[src/rtl/alu_pkg.sv]
// Shared types and constants for the two-requester ALU arbiter.
package alu_pkg;

    localparam int DATA_W = 8;

    typedef enum logic [2:0] {
        ALU_ADD = 3'b000,
        ALU_SUB = 3'b001,
        ALU_AND = 3'b010,
        ALU_OR  = 3'b011,
        ALU_XOR = 3'b100
    } alu_op_e;

    typedef enum logic [1:0] {
        IDLE = 2'b00,
        EXEC = 2'b01,
        RESP = 2'b10
    } state_e;

    // Opcodes above XOR are reserved and reported through rsp_err.
    function automatic logic is_illegal_op(input logic [2:0] op);
        return (op > 3'b100);
    endfunction

endpackage

[src/rtl/alu.sv]
// Combinational 8-bit ALU with zero/carry/overflow flags.
module alu
    import alu_pkg::*;
(
    input  logic [DATA_W-1:0] a,
    input  logic [DATA_W-1:0] b,
    input  logic [2:0]        op,
    output logic [DATA_W-1:0] result,
    output logic              zero,
    output logic              carry_out,
    output logic              overflow
);

    logic [DATA_W:0] w_sum;

    // Operation decode; reserved opcodes yield an all-zero result.
    always_comb begin
        w_sum     = {(DATA_W+1){1'b0}};
        result    = {DATA_W{1'b0}};
        carry_out = 1'b0;
        overflow  = 1'b0;
        case (op)
            ALU_ADD: begin
                w_sum     = {1'b0, a} + {1'b0, b};
                result    = w_sum[DATA_W-1:0];
                carry_out = w_sum[DATA_W];
                overflow  = (a[DATA_W-1] == b[DATA_W-1]) && (result[DATA_W-1] != a[DATA_W-1]);
            end
            ALU_SUB: begin
                // carry_out = 1 means no borrow
                w_sum     = {1'b0, a} + {1'b0, ~b} + {{DATA_W{1'b0}}, 1'b1};
                result    = w_sum[DATA_W-1:0];
                carry_out = w_sum[DATA_W];
                overflow  = (a[DATA_W-1] != b[DATA_W-1]) && (result[DATA_W-1] != a[DATA_W-1]);
            end
            ALU_AND: result = a & b;
            ALU_OR:  result = a | b;
            ALU_XOR: result = a ^ b;
            default: result = {DATA_W{1'b0}};
        endcase
        zero = (result == {DATA_W{1'b0}});
    end

endmodule

[src/rtl/alu_arbiter.sv]
// Round-robin arbiter sharing one ALU between two requesters with a
// fixed accept -> execute -> respond sequence.
module alu_arbiter
    import alu_pkg::*;
(
    input  logic              clk,
    input  logic              rst_n,
    input  logic [1:0]        req_valid,
    output logic [1:0]        req_ready,
    input  logic [DATA_W-1:0] a0,
    input  logic [DATA_W-1:0] b0,
    input  logic [DATA_W-1:0] a1,
    input  logic [DATA_W-1:0] b1,
    input  logic [2:0]        op0,
    input  logic [2:0]        op1,
    output logic [1:0]        rsp_valid,
    input  logic [1:0]        rsp_ready,
    output logic [DATA_W-1:0] rsp_result,
    output logic              rsp_zero,
    output logic              rsp_carry,
    output logic              rsp_overflow,
    output logic              rsp_err,
    output logic [7:0]        op_count
);

    state_e            r_state;
    state_e            w_state_nxt;
    logic              r_grant;
    logic              r_last_grant;
    logic [DATA_W-1:0] r_a;
    logic [DATA_W-1:0] r_b;
    logic [2:0]        r_op;
    logic [1:0]        r_rsp_valid;
    logic [DATA_W-1:0] r_result;
    logic              r_zero;
    logic              r_carry;
    logic              r_overflow;
    logic              r_err;
    logic [7:0]        r_count;

    logic              w_grant_sel;
    logic              w_accept;
    logic              w_handshake;
    logic [DATA_W-1:0] w_result;
    logic              w_zero;
    logic              w_carry;
    logic              w_overflow;

    alu u_alu (
        .a         (r_a),
        .b         (r_b),
        .op        (r_op),
        .result    (w_result),
        .zero      (w_zero),
        .carry_out (w_carry),
        .overflow  (w_overflow)
    );

    // State register.
    always_ff @(posedge clk or negedge rst_n) begin
        if (!rst_n) begin
            r_state <= IDLE;
        end else begin
            r_state <= w_state_nxt;
        end
    end

    // Next state, grant selection and accept/handshake strobes.
    always_comb begin
        w_state_nxt = r_state;
        w_accept    = 1'b0;
        w_handshake = 1'b0;
        req_ready   = 2'b00;
        if (req_valid == 2'b11) begin
            w_grant_sel = ~r_last_grant;
        end else if (req_valid[1]) begin
            w_grant_sel = 1'b1;
        end else begin
            w_grant_sel = 1'b0;
        end
        case (r_state)
            IDLE: begin
                // rst_n gating keeps req_ready low while reset is held
                if ((req_valid != 2'b00) && rst_n) begin
                    w_accept    = 1'b1;
                    req_ready   = w_grant_sel ? 2'b10 : 2'b01;
                    w_state_nxt = EXEC;
                end else begin
                    w_state_nxt = IDLE;
                end
            end
            EXEC: w_state_nxt = RESP;
            RESP: begin
                if (rsp_ready[r_grant]) begin
                    w_handshake = 1'b1;
                    w_state_nxt = IDLE;
                end else begin
                    w_state_nxt = RESP;
                end
            end
            default: w_state_nxt = IDLE;
        endcase
    end

    // Grant bookkeeping and operand capture on accept.
    always_ff @(posedge clk or negedge rst_n) begin
        if (!rst_n) begin
            r_grant      <= 1'b0;
            r_last_grant <= 1'b1;
            r_a          <= {DATA_W{1'b0}};
            r_b          <= {DATA_W{1'b0}};
            r_op         <= 3'b000;
        end else if (w_accept) begin
            r_grant      <= w_grant_sel;
            r_last_grant <= w_grant_sel;
            r_a          <= w_grant_sel ? a1 : a0;
            r_b          <= w_grant_sel ? b1 : b0;
            r_op         <= w_grant_sel ? op1 : op0;
        end
    end

    // Response registers: loaded in EXEC, held until the handshake.
    always_ff @(posedge clk or negedge rst_n) begin
        if (!rst_n) begin
            r_rsp_valid <= 2'b00;
            r_result    <= {DATA_W{1'b0}};
            r_zero      <= 1'b0;
            r_carry     <= 1'b0;
            r_overflow  <= 1'b0;
            r_err       <= 1'b0;
        end else if (r_state == EXEC) begin
            r_rsp_valid <= r_grant ? 2'b10 : 2'b01;
            r_result    <= w_result;
            r_zero      <= w_zero;
            r_carry     <= w_carry;
            r_overflow  <= w_overflow;
            r_err       <= is_illegal_op(r_op);
        end else if (w_handshake) begin
            r_rsp_valid <= 2'b00;
        end
    end

    // Completed-response counter, wraps silently.
    always_ff @(posedge clk or negedge rst_n) begin
        if (!rst_n) begin
            r_count <= 8'h00;
        end else if (w_handshake) begin
            r_count <= r_count + 8'h01;
        end
    end

    assign rsp_valid    = r_rsp_valid;
    assign rsp_result   = r_result;
    assign rsp_zero     = r_zero;
    assign rsp_carry    = r_carry;
    assign rsp_overflow = r_overflow;
    assign rsp_err      = r_err;
    assign op_count     = r_count;

endmodule

[config.mk]
export PLATFORM = ihp-sg13g2
export DESIGN_NAME = alu_arbiter
export DESIGN_NICKNAME = d
export VERILOG_FILES = /design/src/rtl/alu_pkg.sv /design/src/rtl/alu.sv /design/src/rtl/alu_arbiter.sv
export SDC_FILE = /design/constraint.sdc
export NUM_CORES = 1
export LEC_CHECK = 0
export BUFFER_PORTS_ARGS = -buffer_cell sg13g2_buf_2
export CAP_MARGIN = 20
export CORE_AREA = 35 35 139 142
export CTS_CLUSTER_DIAMETER = 200
export DETAILED_ROUTE_END_ITERATION = 6
export DIE_AREA = 0 0 174 177
export GPL_TIMING_DRIVEN = 0
export PLACE_DENSITY = 0.86
export SETUP_SLACK_MARGIN = 0.1
export SLEW_MARGIN = 10
export SYNTH_ARGS = -nofsm -noshare
export SYNTH_HDL_FRONTEND = slang
export SYNTH_HIERARCHICAL = 1
export SYNTH_SLANG_ARGS = --single-unit
[constraint.sdc]
create_clock -name clk -period 2 [get_ports clk]
set_clock_uncertainty 0.2 [all_clocks]
set_input_delay 0.1 -clock clk [delete_from_list [all_inputs] [get_ports clk]]
set_output_delay 0.1 -clock clk [all_outputs]
set_load 0.02 [all_outputs]
After elaboration in Yosys (flattened, before gate mapping)
Index checks and enable logic that the tools add are counted.
Word-level totals
  register bits: 45
  word-level logic and storage cells: 66
  input port bits: 44
Cells by class
  add/subtract/negate cells: 4
  bitwise gates (word level): 5
  mux-type cells: 23
  equal/unequal tests: 11
  magnitude comparators: 2
  reductions and logical operators: 8
Operators by type and width (number)
  $pmux 8 s5: 1
  $add 8x8->9: 2
  $mux 8: 2
  $mux 2: 7
  $add 9x1->9 const B: 1
  $mux 1: 9
  $add 8x1->8 const B: 1
  $and 8x8->8: 1
  $logic_not 8->1: 1
  $not 8->8: 1
  $or 8x8->8: 1
  $xor 8x8->8: 1
  $eq 3x2->1 const B: 2
  $pmux 2 s3: 1
  $eq 2x2->1 const B: 2
  $pmux 1 s2: 2
  $reduce_bool 2->1: 2
  $eq 3x1->1 const B: 1
  $eq 3x3->1 const B: 1
  $gt 3x3->1 const B: 1
  $logic_and 1x1->1: 3
  $logic_not 3->1: 1
  $mux 3: 1
  $ne 1x1->1: 3
  5 further kinds: 5

Longest topological paths before layout
Gate-level depths: netlist of the first run.
  depth after elaboration: 6
  mapped depth: 11

Modules after synthesis
Netlist of the first run, hierarchy kept.
Modules (own cells, without submodules)
  alu_arbiter: instances 1, cells each 193, area each 3710.0 sq um, seq. area each 2204.5 sq um
  alu: instances 1, cells each 234, area each 2394.7 sq um, seq. area each 0.0 sq um

Worst setup path after synthesis of the first run
Ideal clock, no wire load.
  path type: register to register
  from: register r_a[1]
  to: register r_zero (netlist: rsp_zero)
  required time: 1681 ps
  stages on the path, launching flop included: 11
  path buffers: 1
  path slack: 274 ps
  arrival: 1407 ps
  cell sequence: dfrbpq_1 > buf_16 > and3_2 > a21oi_2 > a221oi_1 > or4_1 > a221oi_1 > o21ai_1 > nand4_1 > nor4_2 > mux2_1
Between the ends
  word-level cells in the longest chain between the ends: 4
RTL lines
  start: declaration: line alu_arbiter.sv:30  | logic [DATA_W-1:0] r_a;
  start signal: assignment: line alu_arbiter.sv:110  | r_a <= {DATA_W{1'b0}};
  start signal: assignment: line alu_arbiter.sv:116  | r_a <= w_grant_sel ? a1 : a0;
  $add 8x8->9: line alu.sv:31  | w_sum = {1'b0, a} + {1'b0, ~b} + {{DATA_W{1'b0}}, 1'b1};
  $add 9x1->9: line alu.sv:31
  $pmux 8 s5 *: line alu.sv:22  | case (op)
  net w_result[7]: line alu_arbiter.sv:44  | logic [DATA_W-1:0] w_result;
  $logic_not 8->1 *: line alu.sv:41  | zero = (result == {DATA_W{1'b0}});
  net w_zero: line alu_arbiter.sv:45  | logic w_zero;
  end signal: assignment: line alu_arbiter.sv:134  | r_zero <= w_zero;
  end: declaration: line alu_arbiter.sv:35  | logic r_zero;
Mark *: on every way through the listed nets, which the timed path passes. The rest lies on a longest branch.
A chain may end at the register's enable or synchronous reset.

Worst setup path in the final report of the first run
  from: register r_a[1]
  to: register r_zero (netlist: rsp_zero)
Between the ends
  word-level cells in the longest chain between the ends: 4
RTL lines (line)
  $add 8x8->9: alu.sv:31
  $add 9x1->9: alu.sv:31
  $pmux 8 s5 *: alu.sv:22
  $logic_not 8->1 *: alu.sv:41
  net w_zero: alu_arbiter.sv:45
Marks and branches as above.

==> flow_summary_export.csv, run 1 <==
group,metric,value,unit
clock_tree,cts_buffers,9,
clock_tree,cts.clk_slew.worst_paths,0.04,ns
logic_synthesis,synth_top_area_share,36.1,%
drt,wl_metal3,7050,um
floorplanning,fp.dieH,177,um
placement,gp_congestion,0.560,
sta,period_minus_slack,2.00,ns
setup_path,endpoint_kind,"flip-flop",
sta,relSlewSlack,89.0,%
logic_synthesis,synth_simple_gate_area_share,29.8,%
floorplanning,taps,0,
floorplanning,coreArea,10600,um2
sta,fmax,499,MHz
drt,avgRoutedWirePerCell,28.5,um
sta,worst_slack,-0.00365,ns
clock_tree,cts_max_level,3,
placement,hpwl,12700,um
drt,vias,4067,
logic_synthesis,synthFlopType,"dfrbpq_1",
layout,antenna_cells,0,
logic_synthesis,synth_cell_types,39,
sta,period_share,100,%
placement,io_buffer_count,66,
drt,remaining_drc_errors,0,
logic_synthesis,synth_cells,427,
global_route,antenna_found_initial,0,
drt,viasPerCell,6.61,
outcome,outcome,"finished, violations left",
floorplanning,die-area,30800,um2
power_and_ir_drop,ir_drop,7.72,mV
logic_synthesis,synth-compound-area-share,17.7,%
global_route,grt_max_degree,9,
logic_synthesis,synth.net_count,471,
logic_synthesis,ys_seq_area_share,36.1,%
global_route,grt_pass1_wl,26200,um
layout,seq_area,2220,um2
setup_path,reg2reg_setup_slack,-0.004,ns
floorplanning,start_util,57.7,%
sta,drv_fanout,0,
logic_synthesis,synth-xor-area-share,2.62,%
logic_synthesis,yosysTopAreaCell,"dfrbpq_1",
job,cap_violations,0,
sta,hold_viol,0,
drt,wl_metal2,9050,um
layout,multiInputGateArea,3420,um2
drt,wl_metal4,1410,um
power_and_ir_drop,powerDensity,678,nW/um2
sta,worst_pin_slew,0.275,ns
clock_tree,clkLatencyLatePin,0.24,ns
clock_tree,cts.sinks,45,
layout,fillCellCount,420,
sta,fin_hold_ws,0.0466,ns
drt,totalWireLength,17500,um
logic_synthesis,syn-mean-instance-area,14.3,um2
layout,syn_to_final_growth,34.7,%
sta,setup_viol,1,
setup_path,worst-path-max-fanout,3,
clock_tree,cts_root_buf,"buf_4",
sta,slew_viol_final,0,
layout,nNetsFinal,658,
clock_tree,clock_path_buffers,2,
drt,drt_first_pass_iters,6,
setup_path,crit_type,"reg -> reg",
outcome,violations,"negative setup slack",
power_and_ir_drop,p_leak,0.222,uW
setup_path,arrival,1.92,ns
sta,rsz0062_at_grt,"yes",
setup_path,required,1.92,ns
layout,design_area,8220,um2
setup_path,start_kind,"flip-flop",
layout,layout-drive-gt1-share,22.9,%
global_route,track_usage,7.29,%
floorplanning,dieWidth,174,um
logic_synthesis,synth_comb_area_leader,"simple AND/OR/NAND/NOR gates",
layout,final_util,77.7,%
logic_synthesis,yosysWarningCount,4,
placement,placed_area,6960,um2
global_route,first_global_vias,3792,
floorplanning,rows,27,
min_path,hold_path_class,"in -> async",
drt,ant_nets,0,
drt,drt_iter0_markers,261,
global_route,overflow,0,
logic_synthesis,synthTopCellsByArea,"dfrbpq_1 36%, o21ai_1 6.2%, nand3_1 5.5%",
logic_synthesis,syn-cell-area,6110,um2
logic_synthesis,synthMuxAreaShare,5.08,%
clock_tree,cts_tree,"built",
logic_synthesis,ys_ff_latch,45,
floorplanning,pin_count,68,
## layout by cell type (no fill, tap or decap), types with 6 or more instances in the layout
cell type / count
a21o_1: 16
a21oi_1: 10
a221oi_1: 10
a22oi_1: 21
and2_1: 9
buf_1: 57
buf_2: 90
buf_4: 13
buf_8: 8
dfrbpq_1: 39
dfrbpq_2: 6
dlygate4sd3_1: 41
inv_1: 31
mux2_1: 16
nand2_1: 38
nand2b_1: 9
nand3_1: 37
nand3b_1: 14
nand4_1: 10
nor2_1: 28
nor2b_1: 10
nor3_1: 8
o21ai_1: 42
or2_1: 8
xnor2_1: 7
## cell families after synthesis
logic type | Yosys count
AOI/OAI and AO/OA | 102
xor gates and xnor gates | 11
buffers and inverters | 55
DFF | 45
muxes | 17
and+or+nand+nor | 197
## registers in the layout (all words and copies together) (netlist names)
register / flops
r_state: 2
r_b: 8
r_op: 3
rsp_err: 1
rsp_valid: 2
rsp_carry: 1
rsp_result: 8
rsp_overflow: 1
r_grant: 1
r_last_grant: 1
op_count: 8
rsp_zero: 1
r_a: 8
## area by class of cell
class / count / area share [%]
flip-flops and latches: 45 / 26.9
repair buffers: 176 / 23.1
inverters: 28 / 1.85
clock buffers: 9 / 1.59
multi-input cells: 327 / 41.6
plain buffers: 27 / 4.70
clock inverters: 3 / 0.199
## routing by layer
layer   GRT usage, %  share of wire [%]  vias to the layer above
Metal1             -                  -                     1920
Metal2          19.8                 52                     1880
Metal3          10.2                 40                      261
Metal4         0.343                8.1                        6
Metal5             0               0.11                        -
## final timing paths
check                           endpoint          from  depth (start not counted)
min in group clk             op_count[0]  rsp_ready[0]                          4
hold / removal              r_last_grant         rst_n                          2
setup reg to reg                rsp_zero        r_a[1]                         11
max in group asynchronous  rsp_result[3]         rst_n                          3
hold reg to reg              op_count[7]   op_count[7]                          1
setup / recovery                rsp_zero        r_a[1]                         11
## power by group
part           internal, uW  switching (uW)
Combinational          1560            1690
Clock                   170             206
Sequential             1730             222
## cells in the mapped netlist, types with 2 or more instances
library cell and count:
nor4_2 2, a22oi_1 21, inv_1 28, buf_1 8
a221oi_1 10, nor2_2 2, nor3_1 8, a21oi_1 12
nor2_1 31, or2_1 8, dfrbpq_1 45, and4_1 2
mux2_1 16, o21ai_1 42, nand3_1 37, nor4_1 5
xor2_1 4, xnor2_1 7, nand4_1 10, buf_8 5
nor2b_1 12, buf_2 11, buf_16 2, and2_1 9
or4_1 2, nand3b_1 14, a21o_1 16, nand2_1 38
nand2b_1 10
## worst max-delay path, stage by stage, from the launching register on
cell,delay (ns)
dfrbpq_2,0.21
buf_2,0.09
a21o_1,0.15
buf_1,0.09
a221oi_1,0.23
or2_1,0.16
a21o_1,0.12
a221oi_1,0.07
nor4_2,0.18
nand3_1,0.12
nor4_2,0.14
mux2_1,0.12
## stage by stage
| stage | cells | total power [uW] | setup TNS (ns) | setup slack, ns |
|---|---|---|---|---|
| 2_1_floorplan | 427 | 3750 | 0 | 0.274 |
| 3_3_place_gp | 493 | 4320 | 0 | 0.0102 |
| 3_5_place_dp | 528 | 4540 | -0.679 | -0.206 |
| 4_1_cts | 613 | 5380 | 0 | 0.0896 |
| 5_1_grt | 615 | 5880 | -0.293 | -0.0969 |
| 6_report | 615 | 5570 | -0.00365 | -0.00365 |
## repair_timing
| action | in CTS | in global routing |
|---|---|---|
| hold buffers | 41 | 0 |
| pin swaps | 19 | 12 |
| setup buffers | 32 | 2 |
| endpoints found under the hold margin | 21 | 0 |
| gates resized for setup | 28 | 13 |
| setup endpoints to repair | 7 | 7 |
(Power assumes the default switching activity.)
==> run 2: changes to the inputs <==
--- a/config.mk
+++ b/config.mk
@@ -12,6 +12,7 @@
 export DETAILED_ROUTE_END_ITERATION = 6
 export DIE_AREA = 0 0 174 177
 export GPL_TIMING_DRIVEN = 0
+export HOLD_SLACK_MARGIN = 0.15
 export PLACE_DENSITY = 0.86
 export SETUP_SLACK_MARGIN = 0.1
 export SLEW_MARGIN = 10
==> run 2 against run 1 <==
Compared with the run above: the run still ends with negative setup slack unresolved; sequential cell count stayed put; non-clock buffer count is 51 higher; combinational power is 18% higher; critical path type unchanged.
==> flow_summary_export.csv, run 2 (synthesis gave the netlist of run 1 again) <==
group,metric,value,unit
clock_tree,cts_root_buf,"buf_4",
clock_tree,cts.clk_slew.worst_paths,0.06,ns
floorplanning,taps,0,
layout,antenna_cells,0,
setup_path,start_kind,"flip-flop",
power_and_ir_drop,netSwitchingFraction,39.6,%
drt,wl_metal3,8220,um
sta,worst_slack,-0.0712,ns
sta,rsz0062_at_grt,"yes",
floorplanning,rows,27,
power_and_ir_drop,ir_drop,7.81,mV
placement,hpwl,12700,um
power_and_ir_drop,switching_power,2450,uW
setup_path,required,1.91,ns
power_and_ir_drop,p_leak,0.198,uW
setup_path,worst-path-max-fanout,8,
global_route,grt_max_degree,9,
sta,fmax,483,MHz
placement,gp_congestion,0.560,
clock_tree,cts_buffers,9,
floorplanning,die-area,30800,um2
floorplanning,fp.dieH,177,um
global_route,first_global_vias,4226,
clock_tree,clkLatencyLatePin,0.25,ns
clock_tree,cts_tree,"built",
layout,nNetsFinal,709,
placement,placed_area,6960,um2
power_and_ir_drop,powerDensity,687,nW/um2
power_and_ir_drop,combPwrFrac,61.6,%
sta,slew_viol_final,0,
sta,worst_pin_slew,0.287,ns
global_route,grt_pass1_wl,32000,um
clock_tree,cts.sinks,45,
sta,drv_fanout,0,
global_route,track_usage,9.06,%
drt,drt_first_pass_iters,4,
clock_tree,cts_max_level,3,
placement,io_buffer_count,66,
job,cap_violations,0,
setup_path,crit_type,"reg -> reg",
sta,setup_viol,4,
layout,mostFrequentLayoutCells,"90 x buf_2, 84 x dlygate4sd3_1, 63 x buf_1, 42 x o21ai_1, 39 x dfrbpq_1",
layout,layout_commonest_cell,"buf_2",
drt,avgRoutedWirePerCell,35.2,um
power_and_ir_drop,power_frac_seq,31.8,%
clock_tree,clock_path_buffers,2,
floorplanning,start_util,57.7,%
setup_path,endpoint_kind,"flip-flop",
min_path,hold_path_class,"reg -> reg",
sta,hold_viol,0,
drt,viasPerCell,7.35,
global_route,overflow,0,
drt,wl_metal4,4390,um
sta,relSlewSlack,88.5,%
drt,wl_metal2,10700,um
floorplanning,dieWidth,174,um
outcome,outcome,"finished, violations left",
setup_path,arrival,1.98,ns
drt,remaining_drc_errors,0,
sta,fin_hold_ws,0.157,ns
power_and_ir_drop,pwr-share-clk,6.6,%
floorplanning,coreArea,10600,um2
layout,design_area,9020,um2
drt,vias,4897,
floorplanning,pin_count,68,
layout,layout-drive-gt1-share,22.4,%
layout,final_util,85.3,%
layout,syn_to_final_growth,47.8,%
drt,ant_nets,0,
outcome,violations,"negative setup slack",
drt,totalWireLength,23400,um
drt,drt_iter0_markers,612,
sta,period_minus_slack,2.07,ns
sta,period_share,104,%
power_and_ir_drop,p_int,3750,uW
global_route,antenna_found_initial,0,
placement,pre_cts_ws,-0.206,ns
[run 2: worst paths after layout]
kind,from,depth (start not counted),to,slack (ns)
max in group asynchronous,rst_n,4,rsp_carry,1.04
worst min-delay path,op_count[0],2,op_count[1],0.16
worst min register to register,op_count[0],2,op_count[1],0.16
worst max-delay path,r_b[2],13,rsp_carry,-0.07
worst max register to register,r_b[2],13,rsp_carry,-0.07
min in group asynchronous,rst_n,3,r_b[2],0.20
[run 2: through the flow]
stage               power (uW)  TNS (ns)  std cells
floorplan                 3750         0        427
global placement          4320         0        493
detailed placement        4540    -0.679        528
CTS                       5630         0        656
global route              6450    -0.621        666
finish                    6200    -0.158        666
[run 2: timing repair]
action	4_1_cts	5_1_grt
setup buffers	32	10
pin swaps	19	16
hold buffers	84	1
hold endpoints to repair	60	3
gates resized for setup	28	22
endpoints found under the setup margin	7	13
[run 2: layout make-up]
cell class | count | area (um2)
multi-input combinational | 327 | 3440
timing repair buffer | 227 | 2670
sequential | 45 | 2220
fill | 326 | 1560
buffer | 27 | 394
inverter | 28 | 156
clock buffer | 9 | 131
clock inverter | 3 | 16.3
[run 2: critical path: stages (launching register included)]
cell and delay [ns]:
dfrbpq_2 0.21, buf_8 0.08, buf_8 0.08, inv_1 0.06, a221oi_1 0.22, a221oi_1 0.08
buf_2 0.11, o21ai_1 0.13, nor2b_2 0.16, o21ai_1 0.13, buf_1 0.11, o21ai_1 0.06
nand4_1 0.16, mux2_1 0.16
[run 2: power by group through the flow]
stage	Sequential [uW]	Clock, uW	Combinational, uW
5_1_grt	1990	436	4030
3_3_place_gp	1970	0	2350
6_report	1970	407	3820
2_1_floorplan	2000	0	1750
4_1_cts	1920	378	3330
3_5_place_dp	1950	0	2590
[run 2: metal layers]
metal   share of wire [%]  track usage [%]  vias up
Metal1                  -                -     2030
Metal4                 19             1.39        9
Metal5               0.27           0.0112        -
Metal3                 35             11.2      567
Metal2                 46             25.5     2291
==> run 3: changes to the inputs <==
--- a/config.mk
+++ b/config.mk
@@ -5,6 +5,7 @@
 export SDC_FILE = /design/constraint.sdc
 export NUM_CORES = 1
 export LEC_CHECK = 0
+export ABC_CLOCK_PERIOD_IN_PS = 2000
 export BUFFER_PORTS_ARGS = -buffer_cell sg13g2_buf_2
 export CAP_MARGIN = 20
 export CORE_AREA = 35 35 139 142
@@ -13,6 +14,7 @@
 export DIE_AREA = 0 0 174 177
 export GPL_TIMING_DRIVEN = 0
 export HOLD_SLACK_MARGIN = 0.15
+export MAX_ROUTING_LAYER = Metal4
 export PLACE_DENSITY = 0.86
 export SETUP_SLACK_MARGIN = 0.1
 export SLEW_MARGIN = 10
==> run 3 against run 2 <==
Compared with the run above: the run still ends with negative setup slack unresolved; sequential cell count unchanged; via count decreased by 1.6%; sequential power about the same; count of clock-buffer cells in the layout unchanged; fmax decreased by 0.24%; combinational power about the same; worst setup slack got worse by 0.0051 ns; clock power about the same; final cell count increased by 0.15%; critical endpoint is now rsp_zero.
==> flow_summary_export.csv, run 3 (synthesis gave the netlist of run 1 again) <==
group,metric,value,unit
clock_tree,clkLatencyLatePin,0.25,ns
layout,antenna_cells,0,
floorplanning,coreArea,10600,um2
sta,fmax,482,MHz
clock_tree,cts_buffers,9,
job,cap_violations,0,
setup_path,worst-path-max-fanout,8,
global_route,antenna_found_initial,0,
outcome,outcome,"finished, violations left",
clock_tree,cts.clk_slew.worst_paths,0.06,ns
min_path,hold_start,"op_count[0]",
clock_tree,cts.sinks,45,
placement,gp_congestion,0.698,
global_route,overflow,0,
power_and_ir_drop,powerDensity,685,nW/um2
layout,mostFrequentLayoutCells,"89 x buf_2, 84 x dlygate4sd3_1, 64 x buf_1, 42 x o21ai_1, 38 x dfrbpq_1",
floorplanning,fp.dieH,177,um
setup_path,arrival,2.00,ns
drt,avgRoutedWirePerCell,33.9,um
setup_path,endpoint_kind,"flip-flop",
layout,nNetsFinal,710,
power_and_ir_drop,p_leak,0.195,uW
floorplanning,rows,27,
sta,period_minus_slack,2.08,ns
placement,io_buffer_count,66,
placement,placed_area,6960,um2
drt,ant_nets,0,
drt,vias,4820,
floorplanning,start_util,57.7,%
sta,period_share,104,%
sta,fin_hold_ws,0.160,ns
sta,relSlewSlack,88.8,%
sta,setup_viol,4,
layout,seq_area,2220,um2
floorplanning,die-area,30800,um2
setup_path,required,1.92,ns
layout,fillCellCount,328,
min_path,hold_path_class,"reg -> reg",
setup_path,critPathLaunch,"r_op[0]",
global_route,grt_max_degree,9,
drt,drt_first_pass_iters,7,
sta,drv_fanout,0,
setup_path,rr_startpoint,"r_op[0]",
clock_tree,cts_max_level,3,
sta,worst_pin_slew,0.282,ns
power_and_ir_drop,finalPower,6200,uW
setup_path,start_kind,"flip-flop",
sta,rsz0062_at_grt,"yes",
drt,viasPerCell,7.23,
sta,slew_viol_final,0,
sta,worst_slack,-0.0763,ns
clock_tree,clock_path_buffers,2,
global_route,first_global_vias,4255,
layout,multiInputGateArea,3440,um2
power_and_ir_drop,ir_drop,12.0,mV
sta,hold_viol,0,
drt,drt_iter0_markers,586,
layout,syn_to_final_growth,48.3,%
floorplanning,dieWidth,174,um
floorplanning,pin_count,68,
clock_tree,cts_root_buf,"buf_4",
outcome,violations,"negative setup slack",
drt,totalWireLength,22600,um
clock_tree,cts_tree,"built",
setup_path,crit_type,"reg -> reg",
layout,design_area,9050,um2
floorplanning,taps,0,
placement,hpwl,12700,um
global_route,track_usage,12.6,%
layout,layout-drive-gt1-share,22.6,%
layout,final_util,85.5,%
layout,layout_commonest_cell,"buf_2",
global_route,grt_pass1_wl,32100,um
drt,remaining_drc_errors,0,
run 3: report_power, final:
part	switching (uW)	internal (uW)	total (uW)
registers	246	1730	1970
clock network	235	170	405
logic	1960	1860	3820
run 3: path summary, 6_finish.rpt:
kind                                to  slack, ns  cells after the start
max                           rsp_zero      -0.08                     10
min                        op_count[1]       0.16                      2
max reg2reg                   rsp_zero      -0.08                     10
min reg2reg                op_count[1]       0.16                      2
max in group asynchronous    rsp_carry       1.04                      4
min in group asynchronous       r_b[4]       0.20                      3
run 3: critical path, cell delays in order (launching register included):
cell and delay, ns:
dfrbpq_1 0.24, buf_2 0.16, xor2_1 0.21, and3_1 0.17
o21ai_1 0.07, a21oi_1 0.15, nand4_1 0.17, nor4_2 0.16
nand3_1 0.14, nor4_2 0.16, mux2_1 0.12
run 3: final cells by class:
| type | instances | area share (%) |
|---|---|---|
| Sequential cell | 45 | 24.5 |
| Clock inverter | 3 | 0.180 |
| Inverter | 28 | 1.72 |
| Multi-Input combinational cell | 327 | 38.0 |
| Clock buffer | 9 | 1.44 |
| Buffer | 27 | 4.35 |
| Timing Repair Buffer | 228 | 29.8 |
run 3: layer usage:
layer	track usage [%]	vias to the layer above	wire length, um
Metal1	-	2033	-
Metal2	25.5	2209	10600
Metal3	11.1	578	8150
Metal4	1.52	0	3880
Metal5	-	-	0
run 3: repair_timing:
action,in CTS,in global routing
setup buffers,32,11
pin swaps,19,19
setup endpoints to repair,7,13
resized for setup,28,27
endpoints found under the hold margin,60,3
hold buffers,84,1
run 3: through the flow:
stage | setup TNS [ns] | setup WS (ns) | instances
2_1_floorplan | 0 | 0.274 | 427
3_3_place_gp | 0 | 0.0102 | 493
3_5_place_dp | -0.679 | -0.206 | 528
4_1_cts | 0 | 0.0896 | 656
5_1_grt | -0.488 | -0.126 | 667
6_report | -0.166 | -0.0763 | 667
